### src/rtl/ram_arb_pkg.sv
// ram_arb_pkg
//   Shared definitions for the two-master RAM arbiter.
//   - arbState_t  : transaction FSM states (IDLE -> ACCESS -> DONE -> IDLE)
//   - NUM_MASTERS : number of bus masters sharing the RAM
//   - CPU / DMA   : master index constants, also the bit positions in grant
package ram_arb_pkg;

    typedef enum logic [1:0] {
        IDLE   = 2'd0,
        ACCESS = 2'd1,
        DONE   = 2'd2
    } arbState_t;

    localparam int NUM_MASTERS = 2;
    localparam int CPU         = 0;
    localparam int DMA         = 1;

endpackage

### src/rtl/ram_arbiter_rr_picker.sv
// rr_picker
//   Combinational two-way round-robin selector.
//   Ports:
//     req       in  [NUM_MASTERS] request vector, bit CPU = master 0, bit DMA = master 1
//     lastGrant in  1             index of the master granted most recently
//     pick      out [NUM_MASTERS] one-hot winner, all zero when nobody requests
//   A lone requester always wins. When both request, the master that was
//   not granted last wins, so neither master can starve the other.
module rr_picker
    import ram_arb_pkg::*;
(
    input  logic [NUM_MASTERS-1:0] req,
    input  logic                   lastGrant,
    output logic [NUM_MASTERS-1:0] pick
);

    always_comb begin
        pick = '0;
        if (req[CPU] && req[DMA]) begin
            // Tie: hand the bus to whoever did not have it last time.
            if (lastGrant == 1'(DMA)) begin
                pick[CPU] = 1'b1;
            end else begin
                pick[DMA] = 1'b1;
            end
        end else if (req[CPU]) begin
            pick[CPU] = 1'b1;
        end else if (req[DMA]) begin
            pick[DMA] = 1'b1;
        end
    end

endmodule

### src/rtl/ram_arbiter.sv
// ram_arbiter
//   Shares one single-port RAM between a CPU (master 0) and a DMA engine
//   (master 1). Each transaction takes exactly three cycles:
//     IDLE   : sample requests, pick a winner, latch its command
//     ACCESS : command is on the RAM bus, read data is captured
//     DONE   : one-cycle ready pulse to the winner with the captured data
//   Request/ready handshake: a master raises mN_req with its command; the
//   request is taken only in IDLE and the command is latched at that edge,
//   so the master may change or drop its inputs afterwards. Completion is a
//   single-cycle mN_ready pulse two cycles after acceptance, with read data
//   valid on mN_rData in that same cycle. A request still high in the next
//   IDLE cycle starts a new transaction.
//
//   Ports:
//     clk, reset            clock, asynchronous active-high reset
//     mN_req/we/addr/wData/func3   master N command inputs
//     mN_ready, mN_rData    master N completion pulse and read data
//     busWe, busAddr, busWData, busFunc3   RAM command outputs
//     busRData              RAM combinational read data
//     grant                 one-hot owner of the current transaction, 0 when idle
//     dbgState              current FSM state, for observation only
module ram_arbiter
    import ram_arb_pkg::*;
#(
    parameter int ADDR_W = 32,
    parameter int DATA_W = 32
) (
    input  logic                   clk,
    input  logic                   reset,

    input  logic                   m0_req,
    input  logic                   m0_we,
    input  logic [ADDR_W-1:0]      m0_addr,
    input  logic [DATA_W-1:0]      m0_wData,
    input  logic [2:0]             m0_func3,
    output logic                   m0_ready,
    output logic [DATA_W-1:0]      m0_rData,

    input  logic                   m1_req,
    input  logic                   m1_we,
    input  logic [ADDR_W-1:0]      m1_addr,
    input  logic [DATA_W-1:0]      m1_wData,
    input  logic [2:0]             m1_func3,
    output logic                   m1_ready,
    output logic [DATA_W-1:0]      m1_rData,

    output logic                   busWe,
    output logic [ADDR_W-1:0]      busAddr,
    output logic [DATA_W-1:0]      busWData,
    output logic [2:0]             busFunc3,
    input  logic [DATA_W-1:0]      busRData,

    output logic [NUM_MASTERS-1:0] grant,
    output logic [1:0]             dbgState
);

    arbState_t               state;
    logic                    lastGrant;   // index of the last master served
    logic [DATA_W-1:0]       rData;       // read data captured during ACCESS
    logic [NUM_MASTERS-1:0]  pick;

    // Command of the winning master, selected combinationally in IDLE.
    logic                    selWe;
    logic [ADDR_W-1:0]       selAddr;
    logic [DATA_W-1:0]       selWData;
    logic [2:0]              selFunc3;

    rr_picker uPicker (
        .req       ({m1_req, m0_req}),
        .lastGrant (lastGrant),
        .pick      (pick)
    );

    always_comb begin
        selWe    = m0_we;
        selAddr  = m0_addr;
        selWData = m0_wData;
        selFunc3 = m0_func3;
        if (pick[DMA]) begin
            selWe    = m1_we;
            selAddr  = m1_addr;
            selWData = m1_wData;
            selFunc3 = m1_func3;
        end
    end

    // The bus address/data/func3 registers double as the latched command:
    // they are loaded once on acceptance and simply hold afterwards, so the
    // RAM sees a stable command for the whole transaction.
    always_ff @(posedge clk or posedge reset) begin
        if (reset) begin
            state     <= IDLE;
            grant     <= '0;
            busWe     <= 1'b0;
            busAddr   <= '0;
            busWData  <= '0;
            busFunc3  <= '0;
            rData     <= '0;
            m0_ready  <= 1'b0;
            m1_ready  <= 1'b0;
            // Pretend DMA went last so the first tie goes to the CPU.
            lastGrant <= 1'(DMA);
        end else begin
            case (state)
                IDLE: begin
                    if (|pick) begin
                        grant    <= pick;
                        busWe    <= selWe;
                        busAddr  <= selAddr;
                        busWData <= selWData;
                        busFunc3 <= selFunc3;
                        state    <= ACCESS;
                    end
                end

                ACCESS: begin
                    // Write strobe lasts exactly this one cycle.
                    busWe    <= 1'b0;
                    rData    <= busRData;
                    m0_ready <= grant[CPU];
                    m1_ready <= grant[DMA];
                    state    <= DONE;
                end

                DONE: begin
                    m0_ready  <= 1'b0;
                    m1_ready  <= 1'b0;
                    lastGrant <= grant[DMA];
                    grant     <= '0;
                    state     <= IDLE;
                end

                default: begin
                    busWe    <= 1'b0;
                    m0_ready <= 1'b0;
                    m1_ready <= 1'b0;
                    grant    <= '0;
                    state    <= IDLE;
                end
            endcase
        end
    end

    // Both masters see the same captured word; only the one pulsing ready
    // is expected to look at it.
    assign m0_rData = rData;
    assign m1_rData = rData;
    assign dbgState = state;

endmodule

### config.mk
export PLATFORM = asap7
export DESIGN_NAME = ram_arbiter
export DESIGN_NICKNAME = d
export VERILOG_FILES = /design/src/rtl/ram_arb_pkg.sv /design/src/rtl/ram_arbiter_rr_picker.sv /design/src/rtl/ram_arbiter.sv
export SDC_FILE = /design/constraint.sdc
export NUM_CORES = 1
export LEC_CHECK = 0
export BUFFER_PORTS_ARGS = -buffer_cell BUFx2_ASAP7_75t_R
export CORE_UTILIZATION = 44
export CORNER = TC
export DETAILED_ROUTE_END_ITERATION = 6
export PLACE_DENSITY = 0.8
export SYNTH_ARGS = -nofsm -noshare
export SYNTH_HDL_FRONTEND = slang
export SYNTH_SLANG_ARGS = --single-unit
### constraint.sdc
# times in ps, capacitances in fF
create_clock -name clk -period 500 [get_ports clk]
set_input_delay 100 -clock clk [delete_from_list [all_inputs] [get_ports clk]]
set_output_delay 100 -clock clk [all_outputs]
set_load 0.5 [all_outputs]
==> results by group, run 1 <==
Status
  • Outcome: completed

Global route
  • All-Layer GR Usage: 0.104
  • First-pass GRT wire length: 3240 um
  • Number of global-route vias before repair: 6527
  • Grt ovf: 0
  • Pin count of the biggest net entering global routing: 62

Drt
  • Number of remaining DRC errors: 0
  • Routed Antenna Nets: 0
  • Wl on M2: 718 um
  • First-pass DRT Iterations: 4
  • M4 WL: 310 um
  • First DRT Iteration DRCs: 157
  • Post-DR wirelength/cell: 1.99 um
  • Drt total wl: 2090 um
  • M3 wire len: 879 um
  • Via/cell ratio: 6.44
  • DR vias: 6745

Final layout
  • Area delta synth->final: 33.6%
  • Ant. Diodes: 0
  • Layout cell share with drive strength beyond 1: 0.540
  • NumNets Final: 1116

Synthesis
  • Post-synthesis cell count: 579
  • Register bit total from synthesis: 107
  • Mapped Area: 80.9 um^2
  • Synth cell types: 20
  • Seq/Total Area, Yosys: 0.502
  • Syn. warnings: 1
  • Syn avg cell area: 0.140 um^2

Flow run
  • Max-cap violations: 0

Die
  • Die area: 242 um^2
  • Die Wd: 15.6 um
  • Area of the core: 179 um^2
  • Starting density of the core: 0.453
  • Die height: 15.6 um
  • Row cnt: 49
  • Io pins: 310

STA
  • Max_slew headroom: 0.377
  • Fin. Hold Viols: 0
  • Fmax: 2510 MHz
  • Max Slew Vio Count: 0
  • Period utilization: 0.796
  • Worst setup margin: 102 ps
  • RSZ-0062 raised after global routing: false
  • Finish-stage setup viols: 0
  • Fin crit period: 398 ps
  • Worst Skew: 3.76 ps
  • Setup TNS: 0 ps
  • Worst Tran Pin Value: 199 ps

CTS
  • CTS Hold Bufs: 0
  • Root Buffer: BUFx4
  • CTS Buf Count: 9
  • Post-CTS resize count: 0
  • CTS clk-pin slew, worst paths: 32 ps
  • Post-CTS setup buffers: 0
  • CTS tree: built
  • Clk buf depth: 2
  • Worst-Skew Late Latency: 65 ps
  • Total clock sinks: 107
  • H-tree Lvls: 3

Power and ir drop
  • PwrDens: 13000 mW/mm^2
  • Maximum VDD drop: 0.00303 V
  • Leakage power total: 71.7 nW
  • Post-layout total power: 1.41 mW

Min path
  • Hold Path Depth: 2
  • Hold/Removal Path Class: primary input to flip-flop

Critical path
  • CP Launch Point: dbgState[0]
  • Reg2Reg Setup Slack: 153 ps
  • CP Max Fanout: 35
  • CP Launch Type: flip-flop
  • Setup crit end: dbgState[0]
  • Reg2reg start: dbgState[0]
  • R2R Path End: busWData[25]
  • Worst EP arrival: 298 ps
  • Worst Setup End Kind: primary output
  • Worst Reg-to-Reg Cells: 4
  • Data required time at the worst endpoint: 400 ps
  • Crit path kind: flip-flop to primary output

Placement
  • Dpl ws: 137 ps
  • DP Wirelength: 1580 um
  • Routability cong.: 0.585
  • Quantity of I/O buffers inserted on ports: 309
==> placed cells by master (no fill, tap or decap), drive strengths merged, types with 2 or more instances in the layout <==
cell type	instances
NAND2	6
AND3	3
OR3	2
AO21	101
INV	117
DFFASRHQN	107
BUF	330
TIEHI	107
OA211	2
AND2	69
OA21	34
OA22	68
==> state kept, by name (all words and copies together) (netlist names), 2 cells and up <==
register and cells:
grant 2, busAddr 32, dbgState 2, m0_rData 32, busFunc3 3, busWData 32
==> cells in the mapped netlist <==
master	instances	area [um^2]
AND2x2	69	6.04
AND3x1	3	0.262
AO21x1	101	8.84
AO32x1	1	0.117
AOI21x1	1	0.117
BUFx2	60	4.37
BUFx3	8	0.700
BUFx4f	1	0.117
BUFx6f	2	0.292
DFFASRHQNx1	107	40.6
INVx1	110	4.81
INVx2	2	0.117
NAND2x1	5	0.437
NAND2x2	1	0.146
OA211x2	2	0.233
OA21x2	34	3.47
OA22x2	68	9.91
OAI21x1	1	0.117
OR3x1	2	0.175
TIEHIx1	1	0.0437
==> layout make-up <==
| type | count | area, um^2 |
|---|---|---|
| clock buffers | 11 | 1.20 |
| repair buffers | 319 | 23.5 |
| fillers | 997 | 70.5 |
| flip-flops and latches | 107 | 40.6 |
| multi-input cells | 288 | 29.9 |
| inverters | 112 | 4.96 |
| well taps | 98 | 2.86 |
| clock inverters | 5 | 0.437 |
| tie cells | 107 | 4.68 |
==> worst max-delay path, cell delays in order (launching register included) <==
cell,delay [ps]
DFFASRHQNx1,105
INVx2,82
BUFx2,40
==> report_power, final <==
part	switching, mW	internal (mW)
Combinational	0.344	0.432
Sequential	0.0436	0.454
Clock	0.0855	0.0480
==> cells by family (layout without fill, tap and decap cells) <==
group / after synthesis / count (layout) / synth area share
flip-flops: 107 / 107 / 0.502
other: 1 / 107 / 0.000541
buffers and inverters: 183 / 447 / 0.129
AO/OA/AOI/OAI: 208 / 208 / 0.282
AND/OR/NAND/NOR: 80 / 80 / 0.0873
==> per-layer routing <==
metal  track usage  vias to the layer above  share of wire
M7               0                        -              0
M6               0                        0              0
M5          0.0534                        0          0.085
M4          0.0529                      171           0.15
M3           0.183                      554           0.42
M2           0.228                     3556           0.34
M1               -                     2464              -
==> worst min path at each step <==
| stage | endpoint | slack [ps] | start |
|---|---|---|---|
| 2_1_floorplan | busAddr[10] | 71 | busAddr[10] |
| 3_3_place_gp | busAddr[11] | 71 | busAddr[11] |
| 3_5_place_dp | busAddr[8] | 72 | busAddr[8] |
| 4_1_cts | m0_rData[16] | 47 | busRData[16] |
| 5_1_grt | m0_rData[17] | 45 | busRData[17] |
| 6_report | m0_rData[14] | 50 | busRData[14] |
==> stage by stage <==
stage	cells	hold slack [ps]	utilization	instance area (um^2)
after global routing	1047	44.7	0.605	108
after floorplan	685	71.3	-	85.5
after global placement	1031	71.5	0.596	106
final	1047	49.9	0.605	108
after detailed placement	1031	72.1	0.596	106
after CTS	1047	47.4	0.605	108
Note: power is estimated with default switching activity, not from simulation.
==> run 2: changes to the inputs <==
Clock period 500 ps to 340 ps, I/O delays scaled along.
==> results by group, run 2 (synthesized netlist as in run 1, its figures left out) <==
Final layout
  • Ant. Diodes: 0
  • Most common cell after layout, fill and taps aside: BUFx2
  • NumNets Final: 1119
  • Commonest non-fill, non-tap cells in the layout: 309 x BUFx2, 109 x INVx1, 107 x DFFASRHQNx1, 107 x TIEHIx1, 101 x AO21x1
  • Utilization after layout: 0.611
  • Layout cell share with drive strength beyond 1: 0.541
  • Area delta synth->final: 34.9%

STA
  • Worst Tran Pin Value: 169 ps
  • Worst Skew: 4.28 ps
  • Fin crit period: 318 ps
  • Finish-stage setup viols: 0
  • Max_slew headroom: 0.471
  • Period utilization: 0.934
  • Setup TNS: 0 ps
  • Fmax: 3150 MHz
  • Max Slew Vio Count: 0
  • Fin. Hold Viols: 0
  • RSZ-0062 raised after global routing: false

Drt
  • Wl on M2: 709 um
  • Number of remaining DRC errors: 0
  • M3 wire len: 877 um
  • M4 WL: 319 um
  • First-pass DRT Iterations: 3
  • Via/cell ratio: 6.42
  • DR vias: 6740
  • Post-DR wirelength/cell: 1.97 um
  • Routed Antenna Nets: 0
  • Drt total wl: 2070 um
  • First DRT Iteration DRCs: 173

Critical path
  • Slowest stage cell, crit path: DFFASRHQNx1
  • Crit path max-delay family: buffers and inverters
  • Worst Setup End Kind: primary output
  • Data required time at the worst endpoint: 272 ps
  • Cell depth of the worst setup path: 3
  • CP Launch Type: flip-flop
  • Worst EP arrival: 250 ps
  • Worst path bufs/invs: 3
  • Worst Reg-to-Reg Cells: 5
  • Critical Path, Cell by Cell: BUFx3 > INVx1 > BUFx2
  • CP Max Fanout: 38
  • Crit path kind: flip-flop to primary output
  • Worst path max stage delay: 65 ps

Die
  • Io pins: 310
  • Starting density of the core: 0.453
  • Row cnt: 49
  • Die Wd: 15.6 um
  • Die area: 242 um^2
  • Die height: 15.6 um
  • Area of the core: 179 um^2

Placement
  • DP Wirelength: 1550 um
  • Routability cong.: 0.576
  • Quantity of I/O buffers inserted on ports: 309

Power and ir drop
  • Internal power: 1.40 mW
  • Maximum VDD drop: 0.00518 V
  • PwrDens: 19300 mW/mm^2
  • Gate power share: 0.553
  • Clock power frac: 0.102
  • Seq pwr share: 0.346
  • Sw power: 0.706 mW
  • Sw frac: 0.336
  • Post-layout total power: 2.10 mW
  • Leakage power total: 73.0 nW

CTS
  • CTS tree: built
  • Total clock sinks: 107
  • H-tree Lvls: 3
  • CTS clk-pin slew, worst paths: 31 ps
  • Clk buf depth: 2
  • Root Buffer: BUFx4
  • CTS Buf Count: 9
  • Worst-Skew Late Latency: 66 ps

Global route
  • All-Layer GR Usage: 0.102
  • Pin count of the biggest net entering global routing: 69
  • First-pass GRT wire length: 3190 um
  • Grt ovf: 0
  • Number of global-route vias before repair: 6317

Status
  • Outcome: completed

Flow run
  • Max-cap violations: 0

Min path
  • Hold/Removal Path Class: primary input to async pin
-- run 2: changes by cell type in the layout (fill, tap and decap cells not counted) --
cell          change
BUFx2             -1
INVx4             -1
BUFx6f            +4
CKINVDCx6p67      +1
INVx5             +1
INVx3             -1
BUFx3             -2
BUFx10            +2
-- run 2: metal layers --
layer  track usage  part of all wire  up-vias
M7               0                 0        -
M6               0                 0        2
M5          0.0480             0.080        4
M4          0.0608              0.15      171
M3           0.179              0.42      585
M2           0.221              0.34     3508
M1               -                 -     2470
-- run 2: repair_timing --
item | in CTS | in global routing
setup buffers | 0 | 2
resized for setup | 0 | 0
setup endpoints to repair | 0 | 1
hold buffers | 0 | 0
-- run 2: worst paths after layout --
check	start	to	slack (ps)
setup / recovery	dbgState[1]	dbgState[1]	22
min in group clk	busRData[18]	m0_rData[18]	13
max in group asynchronous	reset	busAddr[7]	236
setup reg to reg	dbgState[0]	busWData[27]	63
hold / removal	reset	m0_rData[27]	7
hold reg to reg	busAddr[24]	busAddr[24]	70
-- run 2: layout make-up --
cell class	instances	area (um^2)
flip-flops and latches	107	40.6
clock inverters	5	0.729
repair buffers	322	24.1
multi-input cells	288	29.9
fillers	967	69.5
tie cells	107	4.68
clock buffers	11	1.33
inverters	112	4.96
well taps	98	2.86
-- run 2: metrics by stage --
stage                     instance area, um^2  hold slack, ps  cells  setup slack (ps)
final                                     109            6.75   1050              22.5
after global routing                      109            3.04   1050              8.64
after CTS                                 109            5.55   1048              9.99
after detailed placement                  107            71.9   1032              52.8
after global placement                    107            71.5   1032              56.5
after floorplan                          85.5            71.3    685              67.3
-- run 2: power groups by stage --
stage	clock network (mW)	registers [mW]	logic, mW
after floorplan	0	0.736	0.858
after detailed placement	0	0.745	1.16
after global routing	0.227	0.735	1.22
final	0.214	0.727	1.16
after CTS	0.217	0.732	1.16
after global placement	0	0.743	1.14
==> run 3: changes to the inputs <==
Settings changed: GPL_TIMING_DRIVEN from default to 0.
==> results by group, run 3 (synthesized netlist as in run 1, its figures left out) <==
Status
  • Outcome: completed

Die
  • Io pins: 310
  • Area of the core: 179 um^2
  • Die area: 242 um^2
  • Die Wd: 15.6 um
  • Row cnt: 49
  • Starting density of the core: 0.453
  • Die height: 15.6 um

Final layout
  • NumNets Final: 1180
  • Ant. Diodes: 0
  • Utilization after layout: 0.637
  • Most common cell after layout, fill and taps aside: BUFx2
  • Area delta synth->final: 40.6%
  • Layout cell share with drive strength beyond 1: 0.569
  • Final Cell Area: 114 um^2
  • Commonest non-fill, non-tap cells in the layout: 370 x BUFx2, 109 x INVx1, 107 x DFFASRHQNx1, 107 x TIEHIx1, 101 x AO21x1

Power and ir drop
  • PwrDens: 19200 mW/mm^2
  • Leakage power total: 77.8 nW
  • Maximum VDD drop: 0.00456 V

STA
  • Worst Tran Pin Value: 81.5 ps
  • Fin. Hold Viols: 0
  • Period utilization: 0.946
  • Worst Skew: 5.08 ps
  • Setup TNS: 0 ps
  • RSZ-0062 raised after global routing: false
  • Fmax: 3110 MHz
  • Finish-stage setup viols: 0
  • Max Slew Vio Count: 0
  • Max_slew headroom: 0.745
  • Fin crit period: 322 ps

Global route
  • GR Layer Usage M2: 0.224
  • First-pass GRT wire length: 3230 um
  • GR Layer Usage M3: 0.182
  • All-Layer GR Usage: 0.104
  • Pin count of the biggest net entering global routing: 44
  • Number of global-route vias before repair: 6460
  • Grt ovf: 0
  • GR Util M4: 0.0559
  • Grt peak-use layer: M2

Min path
  • Hold/Removal Path Class: primary input to async pin

Critical path
  • CP Max Fanout: 10
  • Data required time at the worst endpoint: 272 ps
  • Worst path bufs/invs: 4
  • Crit path max-delay family: buffers and inverters
  • Worst Reg-to-Reg Cells: 5
  • Cell depth of the worst setup path: 4
  • Reg2Reg Setup Slack: 85 ps
  • CP dominant cell by count: BUFx2
  • Worst path max stage delay: 65 ps
  • Crit path kind: flip-flop to primary output
  • Worst Setup End Kind: primary output
  • Reg2reg start: lastGrant
  • Slowest stage cell, crit path: DFFASRHQNx1
  • Worst EP arrival: 254 ps
  • R2R Path End: busAddr[14]
  • Critical Path, Cell by Cell: BUFx3 > INVx2 > BUFx2 > BUFx2
  • CP Launch Type: flip-flop

Drt
  • First DRT Iteration DRCs: 101
  • Number of remaining DRC errors: 0
  • Via/cell ratio: 6.11
  • Drt total wl: 2110 um
  • Post-DR wirelength/cell: 1.90 um
  • First-pass DRT Iterations: 4
  • Routed Antenna Nets: 0
  • DR vias: 6793

Placement
  • Routability cong.: 0.589
  • Quantity of I/O buffers inserted on ports: 309
  • DP Wirelength: 1680 um
  • Placed inst area: 112 um^2

CTS
  • Worst-Skew Late Latency: 67 ps
  • Root Buffer: BUFx4
  • CTS Buf Count: 9
  • H-tree Lvls: 3
  • Clk buf depth: 2
  • CTS tree: built
  • Total clock sinks: 107
  • Post-CTS resize count: 0
  • CTS clk-pin slew, worst paths: 32 ps

Flow run
  • Max-cap violations: 0
[run 3: changes by cell type in the layout (fill, tap and decap cells not counted), sizes merged]
cell  delta
BUF     +61
[run 3: metal layers]
metal	vias to the layer above	share of wire	routed length [um]
M1	2592	-	-
M2	3504	0.34	712
M3	533	0.42	896
M4	164	0.15	319
M5	0	0.087	184
M6	0	0	0
M7	-	0	0
[run 3: where the power goes]
part           internal, mW  switching, mW  leakage [nW]  total, mW
registers             0.668         0.0580          19.9      0.726
clock network        0.0706          0.126          1.92      0.196
logic                 0.718          0.541          56.0       1.26
[run 3: worst max-delay path by stage]
stage / startpoint / to / slack (ps)
after detailed placement: m0_req / busAddr[16] / 70
after floorplan: reset / lastGrant / 67
after global routing: dbgState[0] / dbgState[0] / 8
after CTS: dbgState[0] / dbgState[0] / 7
final: dbgState[0] / dbgState[0] / 18
after global placement: reset / lastGrant / -12
[run 3: cell type report]
cell class,instances,area [um^2]
plain buffers,71,5.48
inverters,112,4.96
fillers,1001,64.9
well taps,98,2.86
clock buffers,11,1.20
multi-input cells,288,29.9
tie cells,107,4.68
clock inverters,5,0.627
flip-flops and latches,107,40.6
repair buffers,312,23.5
[run 3: repair_timing]
item                       CTS  global route
hold buffers                 0             0
setup buffers                0             1
setup endpoints to repair    0             1
[run 3: through the flow]
step                      power, mW  hold slack [ps]  setup slack [ps]  std cells
after detailed placement       2.00             71.7              69.7       1094
after global routing           2.27             10.4              7.97       1111
final                          2.18             12.0              18.2       1111
after global placement         1.99             71.4             -12.5       1092
after CTS                      2.19             11.6              7.16       1110
after floorplan                1.59             71.3              67.3        685
